===== src/rtl/micro_sequencer.sv =====
// micro_sequencer: microprogram sequencer for the processor control unit.
// Emits the FETCH micro-op run, dispatches the opcode through a run-time
// programmable table, then emits that instruction's micro-op run.
// Registered outputs are derived from the next state so they line up with the
// state they describe; illegal is combinational because it depends on ir_in,
// which is only valid during the DECODE cycle itself.
module micro_sequencer #(
  parameter int OPW         = 6,
  parameter int UAW         = 6,
  parameter int LENW        = 4,
  parameter int MAX_LEN     = 8,
  parameter int FETCH_START = 1,
  parameter int FETCH_LEN   = 3
) (
  input  logic            clk,
  input  logic            rst_n,
  input  logic            start,
  input  logic            stop,
  input  logic [OPW-1:0]  ir_in,
  input  logic            z_flag,
  input  logic            cfg_we,
  input  logic [OPW-1:0]  cfg_op,
  input  logic [UAW-1:0]  cfg_start,
  input  logic [LENW-1:0] cfg_len,
  input  logic            cfg_cond,
  output logic [UAW-1:0]  uaddr,
  output logic            uvalid,
  output logic            decode,
  output logic            instr_done,
  output logic            illegal,
  output logic            busy
);

  localparam int DEPTH = 2 ** OPW;

  localparam logic [1:0] S_IDLE   = 2'd0;
  localparam logic [1:0] S_FETCH  = 2'd1;
  localparam logic [1:0] S_DECODE = 2'd2;
  localparam logic [1:0] S_EXEC   = 2'd3;

  localparam logic [LENW-1:0] FETCH_LAST = LENW'(FETCH_LEN - 1);
  localparam logic [LENW-1:0] MAX_LEN_L  = LENW'(MAX_LEN);
  localparam logic [LENW-1:0] LEN_ONE    = LENW'(1);
  localparam logic [LENW-1:0] LEN_ZERO   = LENW'(0);
  localparam logic [UAW-1:0]  FETCH_BASE = UAW'(FETCH_START);

  // Dispatch table storage
  logic [UAW-1:0]  tab_start_q [DEPTH];
  logic [LENW-1:0] tab_len_q   [DEPTH];
  logic            tab_cond_q  [DEPTH];

  // Sequencer state
  logic [1:0]      state_q, state_d;
  logic [LENW-1:0] step_q, step_d;
  logic [UAW-1:0]  run_base_q, run_base_d;
  logic [LENW-1:0] run_len_q, run_len_d;
  logic            stop_q, stop_d;

  // Registered outputs
  logic [UAW-1:0]  uaddr_q, uaddr_d;
  logic            uvalid_q, uvalid_d;
  logic            decode_q, decode_d;
  logic            done_q, done_d;
  logic            busy_q, busy_d;

  // Combinational helpers
  logic [UAW-1:0]  ent_start_s;
  logic [LENW-1:0] ent_len_s;
  logic            ent_cond_s;
  logic            stop_pend_s;
  logic            illegal_s;
  logic            cfg_ok_s;

  // Table read uses the pre-write contents, so a same-cycle write never
  // affects the dispatch in progress.
  assign ent_start_s = tab_start_q[ir_in];
  assign ent_len_s   = tab_len_q[ir_in];
  assign ent_cond_s  = tab_cond_q[ir_in];

  // A stop arriving this cycle counts together with an earlier one.
  assign stop_pend_s = stop_q | stop;

  // Over-long runs are rejected so no entry can exceed MAX_LEN.
  assign cfg_ok_s = cfg_we && (cfg_len <= MAX_LEN_L);

  // Dispatch table: cleared on reset, written whenever a legal cfg write arrives
  always_ff @(posedge clk or negedge rst_n) begin
    if (!rst_n) begin
      for (int i = 0; i < DEPTH; i++) begin
        tab_start_q[i] <= '0;
        tab_len_q[i]   <= '0;
        tab_cond_q[i]  <= 1'b0;
      end
    end else if (cfg_ok_s) begin
      tab_start_q[cfg_op] <= cfg_start;
      tab_len_q[cfg_op]   <= cfg_len;
      tab_cond_q[cfg_op]  <= cfg_cond;
    end else begin
      tab_start_q[cfg_op] <= tab_start_q[cfg_op];
    end
  end

  // Next-state logic: run control, dispatch and run stepping
  always_comb begin
    state_d    = state_q;
    step_d     = step_q;
    run_base_d = run_base_q;
    run_len_d  = run_len_q;
    stop_d     = stop_q;
    illegal_s  = 1'b0;
    case (state_q)
      S_IDLE: begin
        // stop is ignored while idle; the request register stays clear
        if (start) begin
          state_d = S_FETCH;
          step_d  = LEN_ZERO;
        end else begin
          state_d = S_IDLE;
        end
      end
      S_FETCH: begin
        stop_d = stop_pend_s;
        if (step_q == FETCH_LAST) begin
          state_d = S_DECODE;
          step_d  = LEN_ZERO;
        end else begin
          step_d = step_q + LEN_ONE;
        end
      end
      S_DECODE: begin
        step_d = LEN_ZERO;
        if (ent_len_s == LEN_ZERO) begin
          // Unprogrammed opcode: trap, and honour any pending stop here
          illegal_s = 1'b1;
          if (stop_pend_s) begin
            state_d = S_IDLE;
            stop_d  = 1'b0;
          end else begin
            state_d = S_FETCH;
            stop_d  = 1'b0;
          end
        end else begin
          stop_d  = stop_pend_s;
          state_d = S_EXEC;
          if (ent_cond_s && z_flag) begin
            // Taken conditional: single micro-op just past the normal run
            run_base_d = ent_start_s + UAW'(ent_len_s);
            run_len_d  = LEN_ONE;
          end else begin
            run_base_d = ent_start_s;
            run_len_d  = ent_len_s;
          end
        end
      end
      S_EXEC: begin
        if (step_q == (run_len_q - LEN_ONE)) begin
          step_d = LEN_ZERO;
          if (stop_pend_s) begin
            state_d = S_IDLE;
            stop_d  = 1'b0;
          end else begin
            state_d = S_FETCH;
            stop_d  = 1'b0;
          end
        end else begin
          stop_d = stop_pend_s;
          step_d = step_q + LEN_ONE;
        end
      end
      default: begin
        state_d = S_IDLE;
        step_d  = LEN_ZERO;
        stop_d  = 1'b0;
      end
    endcase
  end

  // Output decode of the next state, so registered outputs match the state
  always_comb begin
    uaddr_d  = '0;
    uvalid_d = 1'b0;
    decode_d = 1'b0;
    done_d   = 1'b0;
    busy_d   = (state_d != S_IDLE);
    case (state_d)
      S_FETCH: begin
        uaddr_d  = FETCH_BASE + UAW'(step_d);
        uvalid_d = 1'b1;
      end
      S_DECODE: begin
        decode_d = 1'b1;
      end
      S_EXEC: begin
        uaddr_d  = run_base_d + UAW'(step_d);
        uvalid_d = 1'b1;
        done_d   = (step_d == (run_len_d - LEN_ONE));
      end
      default: begin
        uaddr_d  = '0;
        uvalid_d = 1'b0;
      end
    endcase
  end

  // State and output registers
  always_ff @(posedge clk or negedge rst_n) begin
    if (!rst_n) begin
      state_q    <= S_IDLE;
      step_q     <= '0;
      run_base_q <= '0;
      run_len_q  <= '0;
      stop_q     <= 1'b0;
      uaddr_q    <= '0;
      uvalid_q   <= 1'b0;
      decode_q   <= 1'b0;
      done_q     <= 1'b0;
      busy_q     <= 1'b0;
    end else begin
      state_q    <= state_d;
      step_q     <= step_d;
      run_base_q <= run_base_d;
      run_len_q  <= run_len_d;
      stop_q     <= stop_d;
      uaddr_q    <= uaddr_d;
      uvalid_q   <= uvalid_d;
      decode_q   <= decode_d;
      done_q     <= done_d;
      busy_q     <= busy_d;
    end
  end

  assign uaddr      = uaddr_q;
  assign uvalid     = uvalid_q;
  assign decode     = decode_q;
  assign instr_done = done_q;
  assign busy       = busy_q;
  assign illegal    = illegal_s;

endmodule


===== config.mk =====
export PLATFORM = ihp-sg13g2
export DESIGN_NAME = micro_sequencer
export DESIGN_NICKNAME = d
export VERILOG_FILES = /design/src/rtl/micro_sequencer.sv
export SDC_FILE = /design/constraint.sdc
export NUM_CORES = 1
export LEC_CHECK = 0
export ABC_CLOCK_PERIOD_IN_PS = 6200
export BUFFER_PORTS_ARGS = -buffer_cell sg13g2_buf_2
export CAP_MARGIN = 20
export CORE_UTILIZATION = 50
export CTS_CLUSTER_DIAMETER = 40
export CTS_CLUSTER_SIZE = 5
export DETAILED_ROUTE_END_ITERATION = 10
export PLACE_DENSITY = 0.72
export RECOVER_POWER = 100
export REMOVE_ABC_BUFFERS = 1
export SYNTH_ARGS = -nofsm -noshare
export SYNTH_HDL_FRONTEND = slang
export SYNTH_SLANG_ARGS = --single-unit

===== constraint.sdc =====
create_clock -name clk -period 6.2 [get_ports clk]
set_input_delay 1.24 -clock clk [delete_from_list [all_inputs] [get_ports clk]]
set_output_delay 1.24 -clock clk [all_outputs]
set_load 0.005 [all_outputs]

After elaboration in Yosys (flattened, before gate mapping) --
Index checks and enable logic that the tools add are counted.
Word-level totals: register bits 731, bits of input ports 29, output and inout port bits 11, logic and storage cells 280
Operators by class: add/sub/neg operators 6, $lt $le $gt $ge 4, eq/ne operators 9, multiplexer cells 48, bitwise operators 3, reduce and logical (&&, ||, !) cells 8
Operators with widths (count):
- $bwmux W384 | 2
- $mux W384 | 1
- $bwmux W256 | 1
- $bmux W6 S6 | 2
- $bwmux W64 | 1
- $mux W6 | 8
- $demux W6 S6 | 1
- $mux W4 | 9
- $bmux W4 S6 | 1
- $demux W4 S6 | 1
- $pmux W4 S4 | 1
- $ge A7 B7 Y1 const B | 2
- $not A6 Y7 | 2
- $add A6 B4 Y6 | 2
- $mux W1 | 12
- $pmux W6 S2 | 1
- $eq A2 B2 Y1 const B | 4
- $eq A4 B4 Y1 | 2
- $pmux W2 S4 | 1
- $sub A4 B1 Y4 const B | 2
- $lt A7 B1 Y1 const B | 1
- $bmux W1 S6 | 1
- $demux W1 S6 | 1
- $mux W2 | 3
- 13 further kinds | 16

Logic depth before layout (Yosys ltp) --
Gate-level depths: netlist (run 1).
depth in word-level cells 11, depth in mapped cells 21, gate-level depth less buffers 15

Worst setup path before layout (run 1) --
OpenSTA, ideal clock, no wires.
kind in2out, start point input ir_in[2], end point output illegal, arrival time 2.464 ns, data required time 4.960 ns, slack 2.496 ns, cell stages on the path 12, buffers on the path 6, cell sequence buf_8 > buf_16 > buf_16 > buf_8 > mux4_1 > a22oi_1 > nand2_1 > a221oi_1 > buf_2 > nand4_1 > buf_2 > nor2b_1
On the way: cells in the longest elaborated chain, start to end 7
RTL lines:
- start, declared | line 19 | input logic [OPW-1:0] ir_in,
- $not A6 Y7 (implied by the code) | line 77 | assign ent_len_s = tab_len_q[ir_in];
- $bmux W4 S6 | line 77
- $mux W4 (implied by the code) (2 in series) | line 77
- $logic_not A4 Y1 | line 132 | if (ent_len_s == LEN_ZERO) begin
- $mux W1 | line 132
- $mux W1 | line 111 | case (state_q)
- end, declared | line 30 | output logic illegal,
Every way passes these cells. The select of a mux whose other input is x is not followed.

Final worst setup path (run 1) --
Ends and elaborated chain as after synthesis.

==> results.sh, run 1 <==
export IMPL_status="complete, but fails checks"
export IMPL_violations="max-fanout violations"
export IMPL_power_frac_clock_pct=44.9
export IMPL_cts_root_buffer="buf_16"
export IMPL_fillers=6070
export IMPL_cts_tree="done"
export IMPL_cp_start_kind="input port"
export IMPL_arrival_ns=3.86
export IMPL_setup_violations=0
export IMPL_n_tap_cell=0
export IMPL_num_vias=26670
export IMPL_path_cells="buf_1, buf_1, buf_1, mux4_1, a22oi_1, nand2_1, a221oi_1, nand4_1, nor2b_1, buf_1"
export IMPL_row_count=96
export IMPL_worst_pin_slew_ns=0.9784
export IMPL_core_um2=133300
export IMPL_die_w_um=402.9
export IMPL_place_congestion=0.5239
export IMPL_power_switching_mw=2.980
export IMPL_numCtsBuffers=214
export IMPL_worstSetupPathDepth=10
export IMPL_syn_instance_count=2880
export IMPL_antennaDiodeCount=0
export IMPL_cp_max_fo=8
export IMPL_synth_top_cell_area_share_pct=52.85
export IMPL_vias_per_cell=8.268
export IMPL_final_layout_size_suffix_gt1_share_pct=8.555
export IMPL_slowest_stage="a221oi_1"
export IMPL_end_kind="output pin"
export IMPL_grt_pass1_wl_um=225600
export IMPL_ys_ff_latch=730
export IMPL_slew_viol_final=0
export IMPL_grt_pass1_vias=27060
export IMPL_cts_setup_buffers=0
export IMPL_r2r_cells=13
export IMPL_maxSlewHeadroom_pct=60.98
export IMPL_grt_setup_unrepaired="false"
export IMPL_hold_viol=0
export IMPL_avgSynthCellArea_um2=23.50
export IMPL_synth_cell_types=39
export IMPL_path_class="input port to output pin"
export IMPL_synth_seq_area_share_pct=52.85
export IMPL_synth_ff_type="dfrbpq_1"
export IMPL_drc=0
export IMPL_powerDensity_nw_per_um2=207.9
export IMPL_synth_cells_most_frequent="dfrbpq_1, mux2_1, buf_1, a22oi_1, mux4_1"
export IMPL_cp_top_family="buffers and inverters"
export IMPL_ctsHoldBuffers=0
export IMPL_internal_power_mw=13.14
export IMPL_fin_nets=3193
export IMPL_first_pass_iters=5
export IMPL_synth_area_leader_cell="dfrbpq_1"
export IMPL_clock_sinks=730
export IMPL_cpMostUsedCell="buf_1"
export IMPL_grt_max_degree=17
export IMPL_cts_buffer_depth=4
export IMPL_post_drt_wl_per_cell_um=47.86
export IMPL_drtIter0Drc=2356
export IMPL_pin_count=40
export IMPL_dieArea_um2=162300
export IMPL_whs_ns=0.2845
export IMPL_crit_required_ns=4.96
export IMPL_clk_latency_ns=0.42
export IMPL_yosysMostFrequentCell="dfrbpq_1"
export IMPL_hold_path_depth=2
export IMPL_max_freq_mhz=196.2
export IMPL_port_buffers=39
export IMPL_grt_total_usage_pct=12.17
export IMPL_path_clk_slew_ns=0.02
export IMPL_yosysWarnings=1
export IMPL_finClkSkew_ns=0.02109
export IMPL_area_growth_pct=14.65
export IMPL_combPwrFrac_pct=8.7
export IMPL_fin_tns_setup_ns=0
export IMPL_ant_nets=0
export IMPL_cts_resized=0
export IMPL_wl_um=154400
export IMPL_syn_area_um2=67680
export IMPL_finalCritPeriodShare_pct=82.22
export IMPL_drv_fanout=1
export IMPL_grt_overflow=0
export IMPL_path_buf_inv=4
export IMPL_antenna_found_initial=0
export IMPL_cap_violations=0
export IMPL_dp_hpwl_um=114500
export IMPL_hold_class="register to register"
export IMPL_p_seq_share_pct=46.4
export IMPL_reg2reg_setup_slack_ns=3.13
export IMPL_htreeDepth=5
export IMPL_initial_core_util_pct=50.79
export IMPL_p_leak_nw=4187
export IMPL_die_h_um=402.9
export IMPL_period_needed_ns=5.098
export IMPL_synthTopCellsByArea="dfrbpq_1, mux2_1, mux4_1"
export IMPL_max_vdd_ir_drop_mv=4.515
export IMPL_swShare_pct=18.48
export IMPL_worst_path_largest_cell_delay_ns=0.47
path summary, 6_finish.rpt:
path / from / to
max in group asynchronous: rst_n / tab_start_q[352]$_DFFE_PN0P_
worst max-delay path: ir_in[2] / illegal
worst min-delay path: tab_len_q[19]$_DFFE_PN0P_ / tab_len_q[19]$_DFFE_PN0P_
min in group asynchronous: rst_n / tab_start_q[139]$_DFFE_PN0P_
worst max register to register: tab_len_q[67]$_DFFE_PN0P_ / uaddr[5]$_DFF_PN0_
worst min register to register: tab_len_q[19]$_DFFE_PN0P_ / tab_len_q[19]$_DFFE_PN0P_
worst min-delay path: stages, from the launching register on:
cell,delay (ns)
dfrbpq_1,0.17
nand2_1,0.04
o21ai_1,0.04
cell families (layout without fill, tap and decap cells):
group / after synthesis / after routing / synth area share (%)
buffers and inverters: 394 / 740 / 5.752
AO/OA/AOI/OAI: 371 / 371 / 5.741
AND/OR/NAND/NOR: 482 / 482 / 6.114
flip-flops: 730 / 730 / 52.85
multiplexers: 885 / 885 / 29.16
XOR/XNOR: 18 / 18 / 0.3861
power groups by stage:
stage / clock [mW] / combinational [mW] / sequential, mW
after floorplan: 0 / 0.892 / 7.40
after global placement: 0 / 1.34 / 7.49
after detailed placement: 0 / 1.38 / 7.51
after CTS: 7.21 / 1.40 / 7.47
after global routing: 7.43 / 1.51 / 7.52
final: 7.24 / 1.41 / 7.48
final cells by class:
type | instances | area, µm² | area share, %
Timing Repair Buffer | 432 | 3173 | 4.090
Clock inverter | 49 | 295.7 | 0.3812
Inverter | 30 | 183.3 | 0.2362
Clock buffer | 229 | 10170 | 13.11
Sequential cell | 730 | 35760 | 46.09
Multi-Input combinational cell | 1756 | 28010 | 36.10
registers in the layout, indices dropped and copies added, names as in the netlist:
register	count
busy	1
uaddr	6
state_q	2
tab_len_q	256
run_len_q	4
tab_cond_q	64
instr_done	1
stop_q	1
step_q	4
tab_start_q	384
decode	1
run_base_q	6
placed cells by master (no fill, tap or decap), types with 4 or more instances in the layout:
master,Yosys,final
or2_1,12,12
nor3_1,28,28
nor4_1,9,9
xor2_1,6,6
nor2b_1,20,20
and2_1,30,30
a21o_1,7,7
nand2_1,150,151
nand4_1,62,62
xnor2_1,12,12
buf_1,274,411
buf_2,29,21
buf_16,10,219
a21oi_1,29,30
mux4_1,184,184
nand3_1,15,15
mux2_1,701,701
inv_2,1,17
dfrbpq_1,730,730
nor2_1,104,105
nand3b_1,5,5
or4_1,7,7
buf_8,29,10
nor2_2,5,4
o21ai_1,78,78
nand2b_1,26,26
inv_1,27,60
a221oi_1,8,8
a22oi_1,247,247
metrics by stage:
| step | utilization [%] | power [mW] | setup WS (ns) | std cells | instance area, µm² |
|---|---|---|---|---|---|
| floorplan | - | 8.290 | 1.809 | 2516 | 63970 |
| global placement | 50.42 | 8.829 | 1.273 | 2948 | 67180 |
| detailed placement | 50.42 | 8.894 | 1.229 | 2948 | 67180 |
| CTS | 58.27 | 16.08 | 1.194 | 3226 | 77650 |
| global route | 58.23 | 16.46 | 0.9421 | 3226 | 77590 |
| finish | 58.23 | 16.13 | 1.102 | 3226 | 77590 |
per-layer routing:
metal	wire [µm]	share of wire [%]	track usage, %	vias to the layer above
Metal3	69080	45	19.58	1346
Metal5	457	0.30	0.03376	-
Metal4	9908	6.4	0.7879	55
Metal2	74960	49	29.16	13220
Metal1	-	-	-	12050
Note: power is estimated with default switching activity, not from simulation.
==> inputs of run 2 (changes only) <==
- ABC_CLOCK_PERIOD_IN_PS: 6200 -> 5200
- clock period: 6.2 -> 5.2 ns (I/O delays scaled with it)
==> results.sh, run 2 (synthesized netlist as in run 1, its figures left out) <==
export IMPL_status="complete, but fails checks"
export IMPL_violations="max-fanout violations"
export IMPL_largest_reg_flops=384
export IMPL_grt_pass1_wl_um=227000
export IMPL_arrival_ns=3.68
export IMPL_finalCritPeriodShare_pct=90.72
export IMPL_rr_startpoint="tab_len_q[67]$_DFFE_PN0P_"
export IMPL_end_kind="output pin"
export IMPL_cp_max_fo=8
export IMPL_whs_endpoint="tab_len_q[231]$_DFFE_PN0P_"
export IMPL_metal4_wirelength_um=10370
export IMPL_worst_pin_slew_ns=0.8912
export IMPL_cpMostUsedCell="buf_1"
export IMPL_cts_root_buffer="buf_16"
export IMPL_path_clk_slew_ns=0.02
export IMPL_ff_latch_area_um2=35760
export IMPL_num_vias=26510
export IMPL_pin_count=40
export IMPL_final_cell_mix="dfrbpq_1, mux2_1, buf_1"
export IMPL_crit_required_ns=4.16
export IMPL_maxSlewHeadroom_pct=64.46
export IMPL_cts_setup_buffers=0
export IMPL_reg_top3="tab_start_q (384), tab_len_q (256), tab_cond_q (64)"
export IMPL_vias_per_cell=8.157
export IMPL_grt_overflow=0
export IMPL_layout_cells_most_common="dfrbpq_1"
export IMPL_p_leak_nw=4174
export IMPL_row_count=96
export IMPL_cts_buffer_depth=4
export IMPL_slowest_stage="nand4_1"
export IMPL_topRoutingLayerUsed="Metal5"
export IMPL_area_growth_pct=15.03
export IMPL_reg2reg_setup_slack_ns=2.21
export IMPL_drv_fanout=1
export IMPL_ant_nets=0
export IMPL_dieArea_um2=162300
export IMPL_port_buffers=39
export IMPL_fin_tns_setup_ns=0
export IMPL_grt_total_usage_pct=12.23
export IMPL_slew_viol_final=0
export IMPL_clk_latency_ns=0.41
export IMPL_worst_path_largest_cell_delay_ns=0.45
export IMPL_path_cells="buf_1, buf_1, buf_1, mux4_1, a221oi_1, a221oi_1, a221oi_1, nand4_1, nor2b_1, buf_1"
export IMPL_die_w_um=402.9
export IMPL_antenna_found_initial=0
export IMPL_path_class="input port to output pin"
export IMPL_powerDensity_nw_per_um2=247.0
export IMPL_grt_max_degree=17
export IMPL_cap_violations=0
export IMPL_dp_hpwl_um=115000
export IMPL_post_drt_wl_per_cell_um=47.77
export IMPL_grt_pass1_vias=26980
export IMPL_rr_endpoint="uaddr[5]$_DFF_PN0_"
export IMPL_drc=0
export IMPL_die_h_um=402.9
export IMPL_max_freq_mhz=212.0
export IMPL_clock_sinks=730
export IMPL_place_congestion=0.5300
export IMPL_fin_nets=3220
export IMPL_cp_start_kind="input port"
export IMPL_first_pass_iters=5
export IMPL_hold_path_depth=2
export IMPL_min_delay_start="tab_len_q[231]$_DFFE_PN0P_"
export IMPL_setup_violations=0
export IMPL_r2r_cells=13
export IMPL_metal3_length_um=69120
export IMPL_antennaDiodeCount=0
export IMPL_finClkSkew_ns=0.01801
export IMPL_dpl_cell_count=2975
export IMPL_cts_resized=0
export IMPL_final_layout_size_suffix_gt1_share_pct=9.138
export IMPL_fillers=6058
export IMPL_wl_um=155200
export IMPL_htreeDepth=5
export IMPL_core_um2=133300
export IMPL_initial_core_util_pct=50.79
export IMPL_hold_viol=0
export IMPL_drtIter0Drc=2013
export IMPL_hold_class="register to register"
export IMPL_wl_metal2_um=75510
export IMPL_regMostFlops="tab_start_q"
export IMPL_max_vdd_ir_drop_mv=6.962
export IMPL_cts_tree="done"
export IMPL_numCtsBuffers=214
export IMPL_grt_setup_unrepaired="false"
export IMPL_ctsHoldBuffers=0
export IMPL_period_needed_ns=4.717
export IMPL_n_tap_cell=0
export IMPL_layoutNonFillerInstCount=3250
export IMPL_multi_input_area_um2=28010
==> run 2: changes by cell type in the layout (fill, tap and decap cells not counted) <==
cell and delta:
buf_2 +19, buf_8 +2, inv_2 -1, buf_1 +7, buf_4 +1, inv_1 -4
==> run 2: final cells by class <==
| type | count | share of cell area [%] |
|---|---|---|
| flip-flops and latches | 730 | 45.94 |
| repair buffers | 459 | 4.382 |
| clock inverters | 44 | 0.3426 |
| inverters | 30 | 0.2354 |
| clock buffers | 231 | 13.12 |
| multi-input cells | 1756 | 35.98 |
==> run 2: worst max-delay path: cells and delay by family <==
| kind | cells | cell delay [ns] |
|---|---|---|
| and+or+nand+nor | 2 | 0.56 |
| muxes | 1 | 0.20 |
| AOI/OAI and AO/OA | 3 | 0.80 |
| buffers and inverters | 4 | 1.07 |
==> run 2: metal layers <==
layer | up-vias | global-route usage (%)
Metal1 | 12100 | -
Metal2 | 13140 | 29.47
Metal3 | 1253 | 19.49
Metal4 | 20 | 0.8832
Metal5 | - | 0.02532
==> run 2: worst max path at each step <==
stage | startpoint | end | slack, ns | depth (start not counted)
final | ir_in[2] | illegal | 0.48 | 10
after global routing | ir_in[2] | illegal | 0.34 | 10
after CTS | ir_in[2] | illegal | 0.76 | 10
after detailed placement | ir_in[2] | illegal | 0.76 | 10
after global placement | ir_in[2] | illegal | 0.80 | 10
after floorplan | cfg_op[2] | tab_start_q[166]$_DFFE_PN0P_ | 1.01 | 8
==> run 2: power breakdown <==
| part | switching, mW | total (mW) | internal (mW) |
|---|---|---|---|
| sequential | 0.353 | 8.92 | 8.57 |
| combinational | 0.850 | 1.68 | 0.828 |
| clock | 2.32 | 8.63 | 6.30 |
| total | 3.53 | 19.2 | 15.7 |
==> run 2: stage by stage <==
step	power [mW]	hold slack [ns]	setup slack, ns	utilization, %	area (µm²)
3_3_place_gp	10.53	0.2706	0.7989	50.60	67420
3_5_place_dp	10.60	0.2767	0.7611	50.60	67420
2_1_floorplan	9.884	0.2622	1.009	-	63970
5_1_grt	19.64	0.2953	0.3360	58.42	77850
4_1_cts	19.18	0.2832	0.7634	58.46	77900
6_report	19.23	0.2854	0.4826	58.42	77850
==> inputs of run 3 (changes only) <==
- ABC_CLOCK_PERIOD_IN_PS: 5200 -> 4000
- PLACE_DENSITY: 0.72 -> 0.75
- clock period: 5.2 -> 4 ns (I/O delays scaled with it)
==> results.sh, run 3 (synthesized netlist as in run 1, its figures left out) <==
export IMPL_htreeDepth=5
export IMPL_wl_um=160800
export IMPL_final_cell_mix="dfrbpq_1, mux2_1, buf_1"
export IMPL_post_drt_wl_per_cell_um=49.09
export IMPL_grt_max_degree=17
export IMPL_worst_path_largest_cell_delay_ns=0.42
export IMPL_drv_fanout=1
export IMPL_cp_top_family="simple AND/OR/NAND/NOR gates"
export IMPL_path_buf_inv=3
export IMPL_row_count=96
export IMPL_max_vdd_ir_drop_mv=4.461
export IMPL_maxSlewHeadroom_pct=71.23
export IMPL_cp_max_fo=8
export IMPL_initial_core_util_pct=50.79
export IMPL_end_kind="output pin"
export IMPL_vias_per_cell=8.330
export IMPL_fin_nets=3266
export IMPL_core_um2=133300
export IMPL_die_w_um=402.9
export IMPL_worst_pin_slew_ns=0.7213
export IMPL_dp_hpwl_um=118600
export IMPL_status="complete, but fails checks"
export IMPL_swShare_pct=18.63
export IMPL_finClkSkew_ns=0.02130
export IMPL_violations="max-fanout violations"
export IMPL_numCtsBuffers=209
export IMPL_cts_root_buffer="buf_16"
export IMPL_path_cells="buf_2, buf_1, nand2_1, nor2_1, nor4_1, a221oi_1, nand4_1, nor2b_1, buf_1"
export IMPL_grt_setup_unrepaired="false"
export IMPL_drc=0
export IMPL_grt_pass1_vias=27580
export IMPL_crit_required_ns=3.20
export IMPL_period_needed_ns=3.630
export IMPL_clock_sinks=730
export IMPL_die_h_um=402.9
export IMPL_largest_reg_flops=384
export IMPL_p_leak_nw=4180
export IMPL_cts_tree="done"
export IMPL_drtIter0Drc=2402
export IMPL_power_frac_clock_pct=43.6
export IMPL_path_clk_slew_ns=0.02
export IMPL_first_pass_iters=5
export IMPL_combPwrFrac_pct=9.1
export IMPL_cts_buffer_depth=4
export IMPL_hold_class="register to register"
export IMPL_fin_tns_setup_ns=0
export IMPL_pin_count=40
export IMPL_internal_power_mw=19.96
export IMPL_reg_top3="tab_start_q (384), tab_len_q (256), tab_cond_q (64)"
export IMPL_power_switching_mw=4.571
export IMPL_grt_pass1_wl_um=234200
export IMPL_grt_overflow=0
export IMPL_final_layout_size_suffix_gt1_share_pct=9.374
export IMPL_layoutNonFillerInstCount=3275
export IMPL_n_tap_cell=0
export IMPL_antenna_found_initial=0
export IMPL_slew_viol_final=0
export IMPL_ctsHoldBuffers=0
export IMPL_hold_viol=0
export IMPL_powerDensity_nw_per_um2=315.5
export IMPL_slowest_stage="nand2_1"
export IMPL_max_freq_mhz=275.5
export IMPL_regMostFlops="tab_start_q"
export IMPL_path_class="input port to output pin"
export IMPL_arrival_ns=2.83
export IMPL_setup_violations=0
export IMPL_antennaDiodeCount=0
export IMPL_cp_start_kind="input port"
export IMPL_cap_violations=0
export IMPL_finalCritPeriodShare_pct=90.74
export IMPL_grt_total_usage_pct=12.65
export IMPL_dieArea_um2=162300
export IMPL_cts_setup_buffers=0
export IMPL_fin_total_pwr_mw=24.54
export IMPL_clk_latency_ns=0.42
export IMPL_cts_resized=0
export IMPL_fin_util_pct=58.36
export IMPL_p_seq_share_pct=47.3
export IMPL_cpMostUsedCell="buf_1"
export IMPL_layout_cells_most_common="dfrbpq_1"
export IMPL_area_growth_pct=14.92
export IMPL_num_vias=27280
export IMPL_ant_nets=0
export IMPL_whs_ns=0.2848
export IMPL_place_congestion=0.5544
export IMPL_port_buffers=39
export IMPL_dpl_cell_count=3026
[run 3: cell count changes in the layout (fill, tap and decap cells not counted), moves of 8 or more]
cell    previous run  this run
buf_1            418       446
buf_16           219       209
buf_2             40        48
buf_4              1        10
inv_1             56        44
[run 3: worst paths after layout]
kind,start,to,slack [ns],depth (start not counted)
max reg2reg,tab_len_q[3]$_DFFE_PN0P_,instr_done$_DFF_PN0_,1.30,12
min in group asynchronous,rst_n,tab_len_q[155]$_DFFE_PN0P_,1.13,2
max in group asynchronous,rst_n,tab_len_q[42]$_DFFE_PN0P_,1.78,6
min reg2reg,tab_len_q[131]$_DFFE_PN0P_,tab_len_q[131]$_DFFE_PN0P_,0.28,2
min,tab_len_q[131]$_DFFE_PN0P_,tab_len_q[131]$_DFFE_PN0P_,0.28,2
max,ir_in[3],illegal,0.37,9
[run 3: metal layers]
metal	track usage, %	wire (µm)
Metal3	20.29	72000
Metal4	0.8369	10740
Metal5	0.09918	663
Metal2	30.32	77350
[run 3: area by class of cell]
class                           count  area (µm²)
Inverter                           30       183.3
Clock buffer                      216        9645
Clock inverter                     33       208.7
Fill cell                        6027       55480
Sequential cell                   730       35760
Multi-Input combinational cell   1756       28010
Timing Repair Buffer              510        3959
[run 3: power by group through the flow]
stage	Sequential, mW	Clock [mW]	Combinational [mW]
floorplan	11.5	0	1.38
global placement	11.6	0	2.12
detailed placement	11.6	0	2.18
CTS	11.6	10.7	2.22
global route	11.7	11.0	2.39
finish	11.6	10.7	2.24
[run 3: tightest hold or removal path: stages (launching register included)]
cell	delay (ns)
dfrbpq_1	0.17
nand2_1	0.04
o21ai_1	0.04
[run 3: through the flow]
step	cell area, µm²	setup WS [ns]
6_report	77770	0.3703
4_1_cts	77870	0.4997
5_1_grt	77770	0.2815
3_5_place_dp	68010	0.1950
3_3_place_gp	68010	0.3211
2_1_floorplan	63970	0.04884
